[src/rtl/octave_downsampler.sv]
// One-octave reduction stage: 2:1 horizontal and vertical, either decimating
// (keep even row/even column) or rounded 2x2 box averaging through a half-line buffer.
module octave_downsampler #(
    parameter int in_width  = 420,
    parameter int in_height = 240,
    parameter bit average   = 1'b0
) (
    input  logic       clock,
    input  logic       reset,
    input  logic [7:0] din,
    input  logic       validin,
    input  logic       blanking_in,
    output logic [7:0] dout,
    output logic       validout,
    output logic       blanking_out,
    output logic       frame_done
);
    localparam int CW    = $clog2(in_width);
    localparam int RW    = $clog2(in_height);
    localparam int DEPTH = in_width / 2;

    logic [CW-1:0] col_q, col_d;
    logic [RW-1:0] row_q, row_d;
    logic          last_col, last_row;
    logic [7:0]    dout_q;
    logic          vld_q, blk_q, fd_q;

    assign last_col     = (col_q == CW'(in_width - 1));
    assign last_row     = (row_q == RW'(in_height - 1));
    assign dout         = dout_q;
    assign validout     = vld_q;
    assign blanking_out = blk_q;
    assign frame_done   = fd_q;

    always_comb begin
        col_d = col_q;
        row_d = row_q;
        if (validin) begin
            if (last_col) begin
                col_d = '0;
                row_d = last_row ? '0 : row_q + 1'b1;
            end else begin
                col_d = col_q + 1'b1;
            end
        end
    end

    always_ff @(posedge clock) begin
        if (reset) begin
            col_q <= '0;
            row_q <= '0;
            fd_q  <= 1'b0;
        end else begin
            col_q <= col_d;
            row_q <= row_d;
            fd_q  <= validin && last_col && last_row;
        end
    end

    if (average) begin : g_avg
        logic [7:0]    hold_q;
        logic          hold_blk_q;
        // {blanking flag, 9-bit sum of the horizontal pair from the even row}
        logic [9:0]    lb_q [DEPTH];
        logic [CW-2:0] idx;
        logic [9:0]    sum10, rnd;

        assign idx = col_q[CW-1:1];

        always_comb begin
            sum10 = {1'b0, lb_q[idx][8:0]} + {2'b00, hold_q} + {2'b00, din};
            rnd   = sum10 + 10'd2;
        end

        always_ff @(posedge clock) begin
            if (reset) begin
                hold_q     <= '0;
                hold_blk_q <= 1'b0;
                dout_q     <= '0;
                vld_q      <= 1'b0;
                blk_q      <= 1'b0;
            end else begin
                vld_q <= 1'b0;
                blk_q <= 1'b0;
                if (validin) begin
                    if (!col_q[0]) begin
                        hold_q     <= din;
                        hold_blk_q <= blanking_in;
                    end else if (row_q[0]) begin
                        dout_q <= rnd[9:2];
                        blk_q  <= lb_q[idx][9] | hold_blk_q | blanking_in;
                        vld_q  <= 1'b1;
                    end
                end
            end
        end

        // Even rows write, odd rows read the same entry one line later.
        always_ff @(posedge clock) begin
            if (validin && col_q[0] && !row_q[0])
                lb_q[idx] <= {hold_blk_q | blanking_in, {1'b0, hold_q} + {1'b0, din}};
        end
    end else begin : g_dec
        always_ff @(posedge clock) begin
            if (reset) begin
                dout_q <= '0;
                vld_q  <= 1'b0;
                blk_q  <= 1'b0;
            end else begin
                vld_q <= 1'b0;
                blk_q <= 1'b0;
                if (validin && !col_q[0] && !row_q[0]) begin
                    dout_q <= din;
                    blk_q  <= blanking_in;
                    vld_q  <= 1'b1;
                end
            end
        end
    end
endmodule
[config.mk]
export PLATFORM = ihp-sg13g2
export DESIGN_NAME = octave_downsampler
export DESIGN_NICKNAME = d
export VERILOG_FILES = /design/src/rtl/octave_downsampler.sv
export SDC_FILE = /design/constraint.sdc
export NUM_CORES = 1
export LEC_CHECK = 0
export BUFFER_PORTS_ARGS = -buffer_cell sg13g2_buf_2
export CAP_MARGIN = 5
export CELL_PAD_IN_SITES_DETAIL_PLACEMENT = 0
export CELL_PAD_IN_SITES_GLOBAL_PLACEMENT = 1
export CORE_ASPECT_RATIO = 0.8
export CORE_UTILIZATION = 45
export DETAILED_ROUTE_END_ITERATION = 12
export GPL_ROUTABILITY_DRIVEN = 0
export PLACE_DENSITY_LB_ADDON = 0.1
export SLEW_MARGIN = 0
export SYNTH_ARGS = -nofsm -noshare
export SYNTH_HDL_FRONTEND = slang
export SYNTH_SLANG_ARGS = --single-unit
[constraint.sdc]
create_clock -name clock -period 1.3 [get_ports clock]
set_input_delay 0 -clock clock [delete_from_list [all_inputs] [get_ports clock]]
set_output_delay 0 -clock clock [all_outputs]
set_load 0.005 [all_outputs]
[ihp-sg13g2_excerpts/config.mk]
# Excerpt of ihp-sg13g2/config.mk
# The design's config.mk overrides what is set with ?=.
export DONT_USE_CELLS += \
sg13g2_lgcp_1 \
sg13g2_sighold \
sg13g2_slgcp_1 \
sg13g2_dfrbp_2
export IO_PLACER_V ?= Metal2
export IO_PLACER_H ?= Metal3
export MIN_ROUTING_LAYER    ?= Metal2
export MAX_ROUTING_LAYER    ?= Metal5
[ihp-sg13g2_excerpts/tech.lef]
# Excerpt of ihp-sg13g2/lef/sg13g2_tech.lef
LAYER Metal1
  TYPE ROUTING ;
  DIRECTION HORIZONTAL ;
  PITCH 0.42 ;
  WIDTH 0.16 ;
END Metal1
LAYER Metal2
  TYPE ROUTING ;
  DIRECTION VERTICAL ;
  PITCH 0.48 ;
  WIDTH 0.20 ;
END Metal2
LAYER Metal3
  TYPE ROUTING ;
  DIRECTION HORIZONTAL ;
  PITCH 0.42 ;
  WIDTH 0.20 ;
END Metal3
LAYER Metal4
  TYPE ROUTING ;
  DIRECTION VERTICAL ;
  PITCH 0.48 ;
  WIDTH 0.20 ;
END Metal4
LAYER Metal5
  TYPE ROUTING ;
  DIRECTION HORIZONTAL ;
  PITCH 0.42 ;
  WIDTH 0.20 ;
END Metal5
# Excerpt of ihp-sg13g2/lef/sg13g2_stdcell.lef
SITE CoreSite
  CLASS CORE ;
  SIZE 0.48 BY 3.78 ;
END CoreSite
[ihp-sg13g2_excerpts/setRC.tcl]
# Excerpt of ihp-sg13g2/setRC.tcl
# kohm/um and pF/um, for estimates until the routed wires are extracted.
set_layer_rc -layer Metal2 -resistance 2.53519E-03 -capacitance 1.69121E-04
set_layer_rc -layer Metal3 -resistance 1.54329E-03 -capacitance 1.82832E-04
set_layer_rc -layer Metal4 -resistance 6.31424E-04 -capacitance 1.66454E-04
set_layer_rc -layer Metal5 -resistance 6.84051E-04 -capacitance 8.57431E-05
set_wire_rc -signal -resistance 2.07259E-03 -capacitance 1.73072E-04
set_wire_rc -clock -resistance 2.48603E-03 -capacitance 1.44812E-04
[ihp-sg13g2_excerpts/cells.lib]
/* Excerpt of the cell library that the flow read, with its values unchanged. It holds, for a
   selection of cell families, the type with the most total area after synthesis of the first run.
   It also covers part of the worst setup path after layout of the first run. Some of that path's
   arcs have their delay table, with only the index points near the path's slews and loads. Where
   several tables fit an arc's edges, the slowest sets its delay; tables that set no delay on this
   path are left out. Other cells, attributes and tables are omitted. */
/* ihp-sg13g2/lib/sg13g2_stdcell_typ_1p20V_25C.lib */
library (sg13g2_stdcell_typ_1p20V_25C) {
  delay_model : table_lookup;
  capacitive_load_unit (1,pf);
  leakage_power_unit : "1pW";
  time_unit : "1ns";
  voltage_unit : "1V";
  input_threshold_pct_fall : 50;
  input_threshold_pct_rise : 50;
  nom_temperature : 25;
  nom_voltage : 1.2;
  output_threshold_pct_fall : 50;
  output_threshold_pct_rise : 50;
  slew_lower_threshold_pct_fall : 20;
  slew_lower_threshold_pct_rise : 20;
  slew_upper_threshold_pct_fall : 80;
  slew_upper_threshold_pct_rise : 80;
  operating_conditions (sg13g2_stdcell_typ_1p20V_25C) {
    process : 1;
    temperature : 25;
    voltage : 1.2;
  }
  lu_table_template (TIMING_DELAY_7x7ds1) {
    variable_1 : input_net_transition;
    variable_2 : total_output_net_capacitance;
  }
  cell (sg13g2_a221oi_1) {
    area : 14.5152;
    pin (Y) {
      direction : "output";
      function : "!((A1*A2)+(B1*B2)+C1)";
      timing () {
        related_pin : "A2";
        timing_sense : negative_unate;
        timing_type : combinational;
        when : "(A1 * B1 * !B2 * !C1)";
        cell_rise (TIMING_DELAY_7x7ds1) {
          index_1 ("0.0186, 0.0966, 0.174");
          index_2 ("0.001, 0.0234, 0.039");
          values ( \
            "0.118621, 0.318279, 0.455509", \
            "0.148888, 0.349803, 0.48724", \
            "0.16945, 0.373222, 0.510878" \
          );
        }
      }
    }
    pin (A1) {
      direction : "input";
      capacitance : 0.00296655;
    }
    pin (A2) {
      direction : "input";
      capacitance : 0.00300247;
    }
    pin (B1) {
      direction : "input";
      capacitance : 0.00292453;
    }
    pin (B2) {
      direction : "input";
      capacitance : 0.00302059;
    }
    pin (C1) {
      direction : "input";
      capacitance : 0.0028559;
    }
  }
  cell (sg13g2_buf_1) {
    area : 7.2576;
    pin (X) {
      direction : "output";
      function : "A";
      timing () {
        related_pin : "A";
        timing_sense : positive_unate;
        timing_type : combinational;
        cell_fall (TIMING_DELAY_7x7ds1) {
          index_1 ("0.0186, 0.0966");
          index_2 ("0.001, 0.0234");
          values ( \
            "0.0526983, 0.107891", \
            "0.0854813, 0.142136" \
          );
        }
      }
    }
    pin (A) {
      direction : "input";
      capacitance : 0.00226339;
    }
  }
  cell (sg13g2_dfrbpq_1) {
    area : 48.9888;
    cell_leakage_power : 510.516;
    pin (Q) {
      direction : "output";
      function : "IQ";
      timing () {
        related_pin : "CLK";
        timing_sense : non_unate;
        timing_type : rising_edge;
        cell_rise (TIMING_DELAY_7x7ds1) {
          index_1 ("0.0186, 0.0966");
          index_2 ("0.001, 0.0234");
          values ( \
            "0.156312, 0.221556", \
            "0.193883, 0.259702" \
          );
        }
      }
    }
    pin (CLK) {
      direction : "input";
      capacitance : 0.00276968;
    }
    pin (D) {
      direction : "input";
      capacitance : 0.00141962;
    }
    pin (RESET_B) {
      direction : "input";
      capacitance : 0.00508666;
    }
    ff (IQ,IQN) {
      clear : "RESET_B'";
      clocked_on : "CLK";
      next_state : "D";
    }
  }
  cell (sg13g2_nand2_1) {
    area : 7.2576;
    cell_leakage_power : 81.2456;
    pin (Y) {
      direction : "output";
      function : "!(A*B)";
    }
    pin (A) {
      direction : "input";
      capacitance : 0.00288593;
    }
    pin (B) {
      direction : "input";
      capacitance : 0.00297812;
    }
  }
  cell (sg13g2_nand3_1) {
    area : 9.072;
    pin (Y) {
      direction : "output";
      function : "!(A*B*C)";
      timing () {
        related_pin : "B";
        timing_sense : negative_unate;
        timing_type : combinational;
        cell_fall (TIMING_DELAY_7x7ds1) {
          index_1 ("0.0186, 0.0966, 0.174, 0.3294");
          index_2 ("0.001, 0.0234, 0.039");
          values ( \
            "0.0533148, 0.188643, 0.281644", \
            "0.0793009, 0.223065, 0.316535", \
            "0.0964369, 0.254611, 0.349713", \
            "0.119542, 0.308527, 0.411013" \
          );
        }
      }
    }
    pin (A) {
      direction : "input";
      capacitance : 0.00287977;
    }
    pin (B) {
      direction : "input";
      capacitance : 0.00300949;
    }
    pin (C) {
      direction : "input";
      capacitance : 0.00297917;
    }
  }
  cell (sg13g2_nor2_1) {
    area : 7.2576;
    cell_leakage_power : 82.9235;
    pin (Y) {
      direction : "output";
      function : "!(A+B)";
    }
    pin (A) {
      direction : "input";
      capacitance : 0.00304068;
    }
    pin (B) {
      direction : "input";
      capacitance : 0.00291906;
    }
  }
  cell (sg13g2_nor4_2) {
    area : 21.7728;
    pin (Y) {
      direction : "output";
      function : "!(A+B+C+D)";
      timing () {
        related_pin : "C";
        timing_sense : negative_unate;
        timing_type : combinational;
        cell_rise (TIMING_DELAY_7x7ds1) {
          index_1 ("0.0186, 0.0966");
          index_2 ("0.001, 0.0468");
          values ( \
            "0.0914896, 0.366506", \
            "0.115165, 0.392629" \
          );
        }
      }
    }
    pin (A) {
      direction : "input";
      capacitance : 0.00575888;
    }
    pin (B) {
      direction : "input";
      capacitance : 0.00571716;
    }
    pin (C) {
      direction : "input";
      capacitance : 0.00567206;
    }
    pin (D) {
      direction : "input";
      capacitance : 0.00553397;
    }
  }
}
# The excerpt's cells in the synthesized netlist of the first run
[synth_cell_usage]
columns = ["cell", "count", "area_um2"]
rows = [
  ["dfrbpq_1", 28, 1371.7],
  ["nand2_1", 20, 145.2],
  ["nor2_1", 15, 108.9],
  ["nand3_1", 7, 63.5],
  ["nor4_2", 2, 43.5],
  ["buf_1", 5, 36.3],
  ["a221oi_1", 2, 29.0],
  ["other types (18)", 69, 713.1],
  ["all cells", 148, 2511.1],
]

# Cell delays on the worst setup path of the routed design of the first run
# With extracted wires. A load is pins plus wire; the timer also models wire resistance, so a delay can differ from the table's value at that load.
[layout_path_start]
kind = "register to register"
launch_clk_at_ns = 0.1922
[layout_arcs]
columns = ["cell", "arc", "edge_in_out", "wire_delay_in_ns", "input_transition_ns", "output_load_pF", "cell_delay_ns", "t_out_ns"]
rows = [
  ["dfrbpq_1", "CLK to Q", "rise to rise", 0.0000, 0.0462, 0.0192, 0.2228, 0.4149],
  ["nand3_1", "B to Y", "rise to fall", 0.0001, 0.0855, 0.0061, 0.1079, 0.5229],
  ["buf_1", "A to X", "fall to fall", 0.0000, 0.0776, 0.0123, 0.1058, 0.6288],
  ["nor4_2", "C to Y", "fall to rise", 0.0001, 0.0476, 0.0307, 0.2786, 0.9075],
  ["nand3_1", "B to Y", "rise to fall", 0.0008, 0.3055, 0.0046, 0.1460, 1.0542],
  ["a221oi_1", "A2 to Y", "fall to rise", 0.0000, 0.0970, 0.0027, 0.1640, 1.2183],
]
[layout_capture]
t_arrival_ns = 1.2183
required_ns = 1.3571
setup_slack_ns = 0.1388

==> results of run 1 <==
[cell families (layout without fill, tap and decap cells)]
kind of cell              after synthesis  in the layout
muxes                                   3              3
buffers and inverters                  13             51
xor gates and xnor gates                8              8
other                                   1             28
and+or+nand+nor                        77             77
DFF                                    28             28
AOI/OAI and AO/OA                      18             18
[flip-flops by register name (all words and copies together), names as in the netlist]
| register | count |
|---|---|
| blanking_out | 1 |
| frame_done | 1 |
| col_q | 9 |
| row_q | 8 |
| dout | 8 |
| validout | 1 |
[metrics by stage]
step | power [mW] | cells | setup WS, ps | cell area, sq um | utilization
2_1_floorplan | 1.258 | 175 | 216.3 | 2707 | -
3_3_place_gp | 1.293 | 198 | 187.0 | 2907 | 0.5447
3_5_place_dp | 1.295 | 198 | 132.7 | 2907 | 0.5447
4_1_cts | 1.625 | 213 | 115.0 | 3143 | 0.5889
5_1_grt | 1.668 | 213 | 1.429 | 3143 | 0.5889
6_report | 1.607 | 213 | 138.8 | 3143 | 0.5889
[worst max-delay path, cell delays in order, from the launching register on]
cell and delay, ps:
dfrbpq_1 220, nand3_1 110, buf_1 110, nor4_2 280, nand3_1 150, a221oi_1 160
[cell usage after synthesis (3+ instances only)]
library cell / number / area (sq um)
a21oi_1: 11 / 99.79
and4_1: 3 / 43.55
nand2b_1: 6 / 54.43
inv_1: 7 / 38.10
xor2_1: 5 / 72.58
buf_1: 5 / 36.29
nand2_1: 20 / 145.2
o21ai_1: 5 / 45.36
and2_1: 4 / 36.29
mux2_1: 3 / 54.43
nor3_1: 9 / 81.65
nand4_1: 4 / 43.55
nand3_1: 7 / 63.50
nor2_1: 15 / 108.9
xnor2_1: 3 / 43.55
dfrbpq_1: 28 / 1372
[per-layer routing]
layer | up-vias | GRT usage
Metal1 | 631 | -
Metal3 | 11 | 0.07052
Metal2 | 457 | 0.1235
Metal4 | 0 | 0
Metal5 | - | 0
[power groups by stage]
stage	sequential, mW	clock, mW	combinational [mW]
floorplan	1.21	0	0.0432
global placement	1.21	0	0.0780
detailed placement	1.22	0	0.0792
CTS	1.20	0.328	0.0976
global route	1.20	0.359	0.110
finish	1.20	0.311	0.0972
[what timing repair did]
action,4_1_cts,5_1_grt
setup buffers,0,0
hold buffers,10,0
hold endpoints to repair,10,0
endpoints found under the setup margin,0,0
[placed cells by master, fill, tap and decap left out, types with 5 or more instances in the layout]
master and instances:
o21ai_1 5, tiehi 28, inv_1 7, buf_2 22
a21oi_1 11, nand3_1 7, nand2_1 20, xor2_1 5
nor2_1 15, nand2b_1 6, dlygate4sd3_1 10, buf_4 5
dfrbpq_1 28, nor3_1 9, buf_1 7
[final cells by class]
cell class                 count  share of cell area
multi-input combinational    106              0.3320
tie                           28             0.06467
sequential                    28              0.4365
inverter                       7             0.01212
clock buffer                   5             0.02309
timing repair buffer          39              0.1316
[how the worst max path moves through the flow]
stage	to	slack, ps	cells past startpoint
finish	row_q[6]$_SDFFE_PP0P_	140	5
global route	row_q[6]$_SDFFE_PP0P_	1	5
CTS	row_q[6]$_SDFFE_PP0P_	120	5
detailed placement	row_q[6]$_SDFFE_PP0P_	130	5
global placement	frame_done$_SDFF_PP0_	190	5
floorplan	row_q[3]$_SDFFE_PP0P_	220	5
==> summary.txt, run 1 <==
Outcome
  • Status: finished clean

Timing
  • Fin crit period: 1161 ps
  • Max Slew Vio Count: 0
  • Hold_ws: 42.09 ps
  • TNS Setup: 0 ps
  • Final Hold Fails: 0
  • RSZ-0062 raised after global routing: no
  • Worst relative slew slack: 0.8781
  • Period utilisation layout: 0.8932
  • Max-fanout violation count: 0
  • Fmax: 861.2 MHz
  • Worst Tran Pin Value: 305.5 ps
  • # setup viols final: 0
  • Worst Skew: 0.9334 ps

Yosys
  • Mux cell area share after synthesis: 0.02168
  • Main combinational cell family by area after synthesis: simple AND/OR/NAND/NOR gates
  • Synth warn: 1
  • Simple-Gate Fraction of Synth Area: 0.2782
  • Post-synth top flop: dfrbpq_1
  • XOR/XNOR Fraction of Synth Area: 0.04624
  • Post-synthesis cell type count: 25
  • Post-synthesis compound-gate area fraction: 0.06936
  • Mapped cell area: 2511 sq um
  • Sequential fraction of the synthesis area: 0.5462
  • Synthesized instance count: 148
  • Seq cells post-synth: 28
  • Avg Inst Size Synth: 16.97 sq um

Clocking
  • Clk sink count: 28
  • Root Driver: buf_4
  • CTS buffer count: 5
  • Worst-Skew Late Latency: 190 ps
  • Reg clk slew, reported paths: 50 ps
  • TritonCTS clock tree: built
  • Clk buf depth: 2
  • CTS resizes: 0
  • H-Tree Depth: 2

Pwr
  • Worst VDD drop: 6.730 mV
  • Seq pwr share: 0.746
  • Pwr dens: 511.4 nW/um^2
  • Cell Int Power: 1.384 mW
  • Comb pwr share: 0.061
  • Switch Pwr: 0.2232 mW
  • Net Sw Frac: 0.1389
  • Leakage: 151.0 nW
  • Clock power frac: 0.193

Floorplanning
  • Tap cells: 0
  • Die width: 118.5 um
  • Die area: 12,070 sq um
  • Boundary Pins: 23
  • Initial Util: 0.4706
  • FP Rows: 17
  • CORE AREA: 5336 sq um
  • Die Y: 101.8 um

Setup path
  • Reg-to-Reg End: row_q[6]$_SDFFE_PP0P_
  • CP max FO: 7
  • Crit path DAT: 1220 ps
  • Worst EP required: 1360 ps
  • CP endpoint kind: flip-flop
  • R2R Setup Slk: 140 ps
  • RR Startpoint: col_q[0]$_SDFFE_PP0P_
  • CP startpoint kind: flip-flop
  • Crit path from: col_q[0]$_SDFFE_PP0P_
  • WS Path Type: reg -> reg
  • R2r worst-path depth: 5

Hold path
  • Hold Path Class: in -> reg
  • Hold depth: 3
  • Hold path endpoint: col_q[0]$_SDFFE_PP0P_
  • Hold Crit Start: validin

Final layout
  • # fillers: 289
  • Diodes inserted: 0
  • Nets: 227
  • Register area: 1372 sq um
  • Multi-input gate area: 1043 sq um
  • Share of layout cells above drive strength 1: 0.1408
  • P&R area growth vs syn: 25.14%

Global route
  • Number of global-route vias before repair: 1,173
  • Largest net degree at the start of global routing: 9
  • Gr ovfl total: 0
  • First-pass GRT wire length: 6552 um
  • GRT Overall Usage: 0.04694
  • Initial antenna violation count: 0

Drt
  • First-pass DRT Iterations: 4
  • Drt wl/cell: 17.87 um
  • DR top layer: Metal4
  • Wire length on Metal3: 1525 um
  • Metal4 WL: 70 um
  • Routed WL: 3806 um
  • Drt drc: 0
  • Vias: 1,099
  • WL Metal2: 2210 um
  • Post-DRT Antenna Nets: 0
  • DR vias/cell: 5.160
  • Initial DRC Count: 36

Placed design
  • # port buffers: 22
  • Post-DP HPWL: 2998 um

Flow run
  • Maximum Capacitance Violations: 0
(Power assumes the default switching activity.)
==> inputs of run 2 (changes only) <==
==> constraint.sdc (replaced) <==
create_clock -name clock -period 1.1 [get_ports clock]
set_input_delay 0 -clock clock [delete_from_list [all_inputs] [get_ports clock]]
set_output_delay 0 -clock clock [all_outputs]
set_load 0.005 [all_outputs]
==> summary.txt, run 2 (same netlist as run 1, synthesis figures left out) <==
Outcome
  • Status: finished clean

Final layout
  • P&R area growth vs syn: 30.78%
  • Biggest register: col_q
  • Number of flip-flops in the largest register: 9 (unchanged)
  • Design area: 3284 sq um (+4.5%)
  • Post-Layout Cell Count: 228 (+7.0%)
  • Final core utilization: 0.6154 (+0.02652)
  • Nets: 242 (+6.6%)
  • Commonest non-fill, non-tap cell in the layout: tiehi
  • Diodes inserted: 0 (unchanged)
  • Most frequent cells in the layout: tiehi, dfrbpq_1, buf_2
  • Share of layout cells above drive strength 1: 0.1579 (+0.01705)

Setup path
  • WS Path Type: reg -> reg
  • Worst EP required: 1150 ps (-210 ps)
  • CP startpoint kind: flip-flop
  • Critical-path cell list: nand2b_1 -> buf_1 -> nor4_2 -> buf_2 -> nand3_1 -> a221oi_1
  • Reg-to-Reg End: row_q[6]$_SDFFE_PP0P_
  • CP max FO: 7 (unchanged)
  • R2R Setup Slk: 80 ps (-60 ps)
  • Crit path DAT: 1070 ps (-150 ps)
  • RR Startpoint: col_q[7]$_SDFFE_PP0P_
  • CP max stage delay: 210 ps (-70 ps)
  • Slowest cell on crit path: dfrbpq_2
  • R2r worst-path depth: 6 (+1)
  • CP endpoint kind: flip-flop

Pwr
  • Pwr dens: 577.4 nW/um^2 (+13%)
  • Leakage: 143.2 nW (-5.1%)
  • Worst VDD drop: 3.757 mV (-44%)

Floorplanning
  • Initial Util: 0.4706 (unchanged)
  • Die area: 12,070 sq um (unchanged)
  • FP Rows: 17 (unchanged)
  • Die width: 118.5 um (unchanged)
  • Tap cells: 0 (unchanged)
  • Boundary Pins: 23 (unchanged)
  • CORE AREA: 5336 sq um (unchanged)
  • Die Y: 101.8 um (unchanged)

Clocking
  • CTS buffer count: 5 (unchanged)
  • Clk sink count: 28 (unchanged)
  • Worst-Skew Late Latency: 190 ps (about the same)
  • Root Driver: buf_4
  • H-Tree Depth: 2 (unchanged)
  • TritonCTS clock tree: built
  • Reg clk slew, reported paths: 50 ps (about the same)
  • Clk buf depth: 2 (unchanged)

Drt
  • Post-DRT Antenna Nets: 0 (unchanged)
  • Drt wl/cell: 17.42 um (-2.5%)
  • Vias: 1,130 (+2.8%)
  • First-pass DRT Iterations: 4 (unchanged)
  • Initial DRC Count: 37 (+2.8%)
  • DR vias/cell: 4.956 (-3.9%)
  • Routed WL: 3972 um (+4.4%)
  • Drt drc: 0 (unchanged)

Timing
  • Period utilisation layout: 0.9251 (+0.03191)
  • Fmax: 982.7 MHz (+14%)
  • # setup viols final: 0 (unchanged)
  • Final worst slack: 82.35 ps (-56.46 ps)
  • Worst Skew: 3.169 ps (+2.236 ps)
  • Worst relative slew slack: 0.9293 (+0.05117)
  • Max Slew Vio Count: 0 (unchanged)
  • Worst Tran Pin Value: 177.2 ps (-128.3 ps)
  • Fin crit period: 1018 ps (-143.5 ps)
  • Final Hold Fails: 0 (unchanged)
  • Max-fanout violation count: 0 (unchanged)

Hold path
  • Hold Path Class: in -> reg
  • Hold depth: 3 (unchanged)
  • Hold Crit Start: validin
  • Hold path endpoint: col_q[0]$_SDFFE_PP0P_

Flow run
  • Maximum Capacitance Violations: 0 (unchanged)

Placed design
  • Cells after DPL: 206 (+4.0%)
  • Pre-CTS WS: 21.42 ps (-111.2 ps)
  • Post-DP HPWL: 3036 um (+1.3%)
  • # port buffers: 22 (unchanged)
  • Post-placement cell area: 2967 sq um (+2.1%)

Global route
  • First-pass GRT wire length: 6840 um (+4.4%)
  • Gr ovfl total: 0 (unchanged)
  • Number of global-route vias before repair: 1,226 (+4.5%)
  • Largest net degree at the start of global routing: 9 (unchanged)
  • Initial antenna violation count: 0 (unchanged)
  • GRT Overall Usage: 0.04905 (+0.002107)
-- run 2: cell types whose count changed in the layout (fill, tap and decap cells not counted) --
| cell | previous run | this run |
|---|---|---|
| nand2b_2 | 0 | 1 |
| dfrbpq_2 | 0 | 1 |
| nor4_1 | 2 | 0 |
| nor4_2 | 2 | 4 |
| buf_1 | 7 | 20 |
| buf_2 | 22 | 24 |
| dfrbpq_1 | 28 | 27 |
| nand2b_1 | 6 | 5 |
-- run 2: per-stage QoR --
step | TNS [ps] | power, mW | hold slack [ps]
2_1_floorplan | 0 | 1.487 | 86.54
3_3_place_gp | 0 | 1.530 | 154.0
3_5_place_dp | 0 | 1.532 | 155.4
4_1_cts | 0 | 1.919 | 22.17
5_1_grt | -24.62 | 1.969 | 21.91
6_report | 0 | 1.896 | 29.25
-- run 2: worst max-delay path by stage --
stage,start,end,slack [ps]
after floorplan,col_q[0]$_SDFFE_PP0P_,row_q[3]$_SDFFE_PP0P_,20
after global placement,col_q[1]$_SDFFE_PP0P_,row_q[7]$_SDFFE_PP0P_,40
after detailed placement,col_q[1]$_SDFFE_PP0P_,row_q[3]$_SDFFE_PP0P_,20
after CTS,col_q[1]$_SDFFE_PP0P_,row_q[3]$_SDFFE_PP0P_,5
after global routing,col_q[8]$_SDFFE_PP0P_,row_q[7]$_SDFFE_PP0P_,-9
final,col_q[7]$_SDFFE_PP0P_,row_q[6]$_SDFFE_PP0P_,80
-- run 2: worst max-delay path, delay by kind of cell, from the launching register on --
| family | cells | cell delay [ps] |
|---|---|---|
| simple gates | 3 | 290 |
| buf+inv | 2 | 230 |
| flops | 1 | 210 |
| compound gates | 1 | 150 |
-- run 2: final cells by class --
class,instances,area (sq um)
tie cells,28,203.2
fillers,282,2052
multi-input cells,106,1070
clock buffers,5,72.58
inverters,7,38.10
repair buffers,54,526.2
flip-flops and latches,28,1374
-- run 2: metal layers --
metal	wire (um)	part of all wire	GRT usage	vias up
Metal1	-	-	-	658
Metal2	2340	0.59	0.1251	461
Metal3	1579	0.40	0.07674	9
Metal4	28	0.0070	0	2
Metal5	23	0.0058	0	-
-- run 2: repair_timing --
| action | in CTS | in global routing |
|---|---|---|
| setup buffers | 0 | 7 |
| hold endpoints to repair | 10 | 0 |
| resized for setup | 0 | 5 |
| endpoints found under the setup margin | 0 | 8 |
| hold buffers | 10 | 0 |
-- run 2: report_power, final --
part	internal, mW	switching (mW)
Combinational	0.0616	0.0590
Sequential	1.41	0.00741
Clock	0.168	0.192
Total	1.64	0.259
==> inputs of run 3 (changes only) <==
--- a/config.mk
+++ b/config.mk
@@ -6,11 +6,9 @@
 export NUM_CORES = 1
 export LEC_CHECK = 0
 export BUFFER_PORTS_ARGS = -buffer_cell sg13g2_buf_2
-export CAP_MARGIN = 5
 export CELL_PAD_IN_SITES_DETAIL_PLACEMENT = 0
 export CELL_PAD_IN_SITES_GLOBAL_PLACEMENT = 1
-export CORE_ASPECT_RATIO = 0.8
-export CORE_UTILIZATION = 45
+export CORE_UTILIZATION = 40
 export DETAILED_ROUTE_END_ITERATION = 12
 export GPL_ROUTABILITY_DRIVEN = 0
 export PLACE_DENSITY_LB_ADDON = 0.1
==> constraint.sdc (replaced) <==
create_clock -name clock -period 0.9 [get_ports clock]
set_input_delay 0 -clock clock [delete_from_list [all_inputs] [get_ports clock]]
set_output_delay 0 -clock clock [all_outputs]
set_load 0.005 [all_outputs]
==> summary.txt, run 3 (same netlist as run 1, synthesis figures left out) <==
Timing
  • Period utilisation layout: 1.115 (+0.1895)
  • Final Hold Fails: 0 (unchanged)
  • RSZ-0062 raised after global routing: yes
  • Worst Tran Pin Value: 165.9 ps (-11.32 ps)
  • Final worst slack: -103.2 ps (-185.5 ps)
  • Worst Skew: 8.630 ps (+5.460 ps)
  • # setup viols final: 15 (+15)
  • Worst relative slew slack: 0.9338 (+0.004516)
  • Max-fanout violation count: 0 (unchanged)
  • Max Slew Vio Count: 0 (unchanged)
  • Fin crit period: 1003 ps (-14.46 ps)
  • Fmax: 996.8 MHz (+1.4%)

Clocking
  • Clk sink count: 28 (unchanged)
  • CTS buffer count: 5 (unchanged)
  • Root Driver: buf_4
  • Reg clk slew, reported paths: 60 ps (about the same)
  • Worst-Skew Late Latency: 200 ps (about the same)
  • Clk buf depth: 2 (unchanged)
  • TritonCTS clock tree: built
  • H-Tree Depth: 2 (unchanged)

Pwr
  • Worst VDD drop: 5.993 mV (+60%)
  • Cell Int Power: 2.043 mW (+25%)
  • Net Sw Frac: 0.1432 (+0.006894)
  • Switch Pwr: 0.3416 mW (+32%)
  • Pwr dens: 687.9 nW/um^2 (+19%)
  • Clock power frac: 0.210 (+0.020)
  • Leakage: 170.2 nW (+19%)
  • Comb pwr share: 0.064 (about the same)
  • Seq pwr share: 0.726 (-0.020)

Floorplanning
  • Tap cells: 0 (unchanged)
  • CORE AREA: 5951 sq um (+12%)
  • Initial Util: 0.4220 (-0.04864)
  • Die Y: 114.2 um (+12%)
  • FP Rows: 20 (+3)
  • Die area: 13,050 sq um (+8.1%)
  • Die width: 114.2 um (-3.6%)
  • Boundary Pins: 23 (unchanged)

Global route
  • Gr ovfl total: 0 (unchanged)
  • GRT Overall Usage: 0.04986 (+0.0008154)
  • Largest net degree at the start of global routing: 9 (unchanged)
  • First-pass GRT wire length: 7401 um (+8.2%)
  • Number of global-route vias before repair: 1,305 (+6.4%)
  • Initial antenna violation count: 0 (unchanged)

Placed design
  • Pre-CTS WS: -156.2 ps (-177.6 ps)
  • # port buffers: 22 (unchanged)
  • Post-DP HPWL: 3313 um (+9.1%)
  • Post-placement cell area: 3108 sq um (+4.8%)

Setup path
  • R2r worst-path depth: 6 (unchanged)
  • Slowest cell on crit path: dfrbpq_1
  • Critical-path cell list: nand4_1 -> buf_1 -> nor4_2 -> buf_1 -> nand4_1 -> o21ai_1
  • RR Startpoint: row_q[0]$_SDFFE_PP0P_
  • CP max stage delay: 190 ps (-20 ps)
  • Worst EP required: 960 ps (-190 ps)
  • Reg-to-Reg End: row_q[7]$_SDFFE_PP0P_
  • CP startpoint kind: flip-flop
  • R2R Setup Slk: -100 ps (-190 ps)
  • Crit path DAT: 1070 ps (about the same)
  • Crit-path leading delay family: simple AND/OR/NAND/NOR gates
  • CP endpoint kind: flip-flop
  • WS Path Type: reg -> reg
  • CP max FO: 3 (-4)
  • Critical path buffers and inverters: 2 (unchanged)

Final layout
  • Number of flip-flops in the largest register: 9 (unchanged)
  • Biggest register: col_q
  • Nets: 258 (+6.6%)
  • P&R area growth vs syn: 38.08%
  • Share of layout cells above drive strength 1: 0.2105 (+0.05263)
  • Design area: 3467 sq um (+5.6%)
  • Diodes inserted: 0 (unchanged)
  • Most frequent cells in the layout: buf_1, buf_2, tiehi
  • # fillers: 334 (+18%)
  • Commonest non-fill, non-tap cell in the layout: buf_1

Hold path
  • Hold Path Class: in -> reg
  • Hold depth: 3 (unchanged)
  • Hold path endpoint: row_q[7]$_SDFFE_PP0P_
  • Hold Crit Start: reset

Drt
  • Routed WL: 4372 um (+10%)
  • DR vias/cell: 4.927 (-0.59%)
  • Vias: 1,217 (+7.7%)
  • Drt wl/cell: 17.70 um (+1.6%)
  • Drt drc: 0 (unchanged)
  • Post-DRT Antenna Nets: 0 (unchanged)
  • First-pass DRT Iterations: 4 (unchanged)
  • Initial DRC Count: 28 (-24%)

Outcome
  • Failing checks: negative setup slack
  • Status: finished, violations left

Flow run
  • Maximum Capacitance Violations: 0 (unchanged)
[run 3: cell types whose count changed in the layout (fill, tap and decap cells not counted), sizes merged]
cell         before  now
buf              49   69
dlygate4sd3      10    9
[run 3: metal layers]
| layer | up-vias | wire length, um | part of all wire | track usage |
|---|---|---|---|---|
| Metal2 | 504 | 2721 | 0.62 | 0.1340 |
| Metal4 | 0 | 58 | 0.013 | 0.002592 |
| Metal1 | 697 | - | - | - |
| Metal5 | - | 0 | 0 | 0 |
| Metal3 | 16 | 1592 | 0.36 | 0.07086 |
[run 3: power by group through the flow]
stage / combinational [mW] / clock (mW) / sequential [mW]
2_1_floorplan: 0.0625 / 0 / 1.76
3_3_place_gp: 0.123 / 0 / 1.75
3_5_place_dp: 0.125 / 0 / 1.76
4_1_cts: 0.149 / 0.519 / 1.73
5_1_grt: 0.173 / 0.575 / 1.73
6_report: 0.154 / 0.500 / 1.73
[run 3: repair_timing]
action                     4_1_cts  5_1_grt
setup endpoints to repair       15       25
hold endpoints to repair         9        0
hold buffers                     9        0
setup buffers                    4        4
pin swaps                        8        9
gates resized for setup          3       12
[run 3: how the worst max path moves through the flow]
stage / slack [ps] / depth (start not counted) / to / startpoint
finish: -100 / 6 / row_q[7]$_SDFFE_PP0P_ / row_q[0]$_SDFFE_PP0P_
global route: -240 / 5 / row_q[6]$_SDFFE_PP0P_ / row_q[0]$_SDFFE_PP0P_
CTS: -130 / 4 / row_q[3]$_SDFFE_PP0P_ / col_q[0]$_SDFFE_PP0P_
detailed placement: -160 / 4 / row_q[3]$_SDFFE_PP0P_ / col_q[1]$_SDFFE_PP0P_
global placement: -110 / 4 / row_q[3]$_SDFFE_PP0P_ / col_q[1]$_SDFFE_PP0P_
floorplan: -90 / 5 / row_q[3]$_SDFFE_PP0P_ / col_q[0]$_SDFFE_PP0P_
[run 3: layout make-up]
class                           instances  area, sq um  area share
Sequential cell                        28         1375      0.3967
Multi-Input combinational cell        106         1100      0.3171
Timing Repair Buffer                   70        656.8      0.1894
Tie cell                               28        203.2     0.05861
Clock buffer                            8        94.35     0.02721
Inverter                                7        38.10     0.01099
[run 3: stage by stage]
stage	total power, mW	hold WS [ps]	setup TNS [ps]	cells	utilization
6_report	2.385	82.25	-912.6	247	0.5826
4_1_cts	2.398	74.71	-1216	243	0.5704
3_5_place_dp	1.880	154.9	-1610	222	0.5223
2_1_floorplan	1.820	86.54	-318.1	175	-
3_3_place_gp	1.877	152.7	-1212	222	0.5223
5_1_grt	2.478	87.91	-2238	247	0.5826
[run 3: worst reg2reg max path, delay by kind of cell (launching register included)]
kind,cells,stage delay [ps]
simple gates,3,400
flops,1,190
compound gates,1,60
buf+inv,2,220
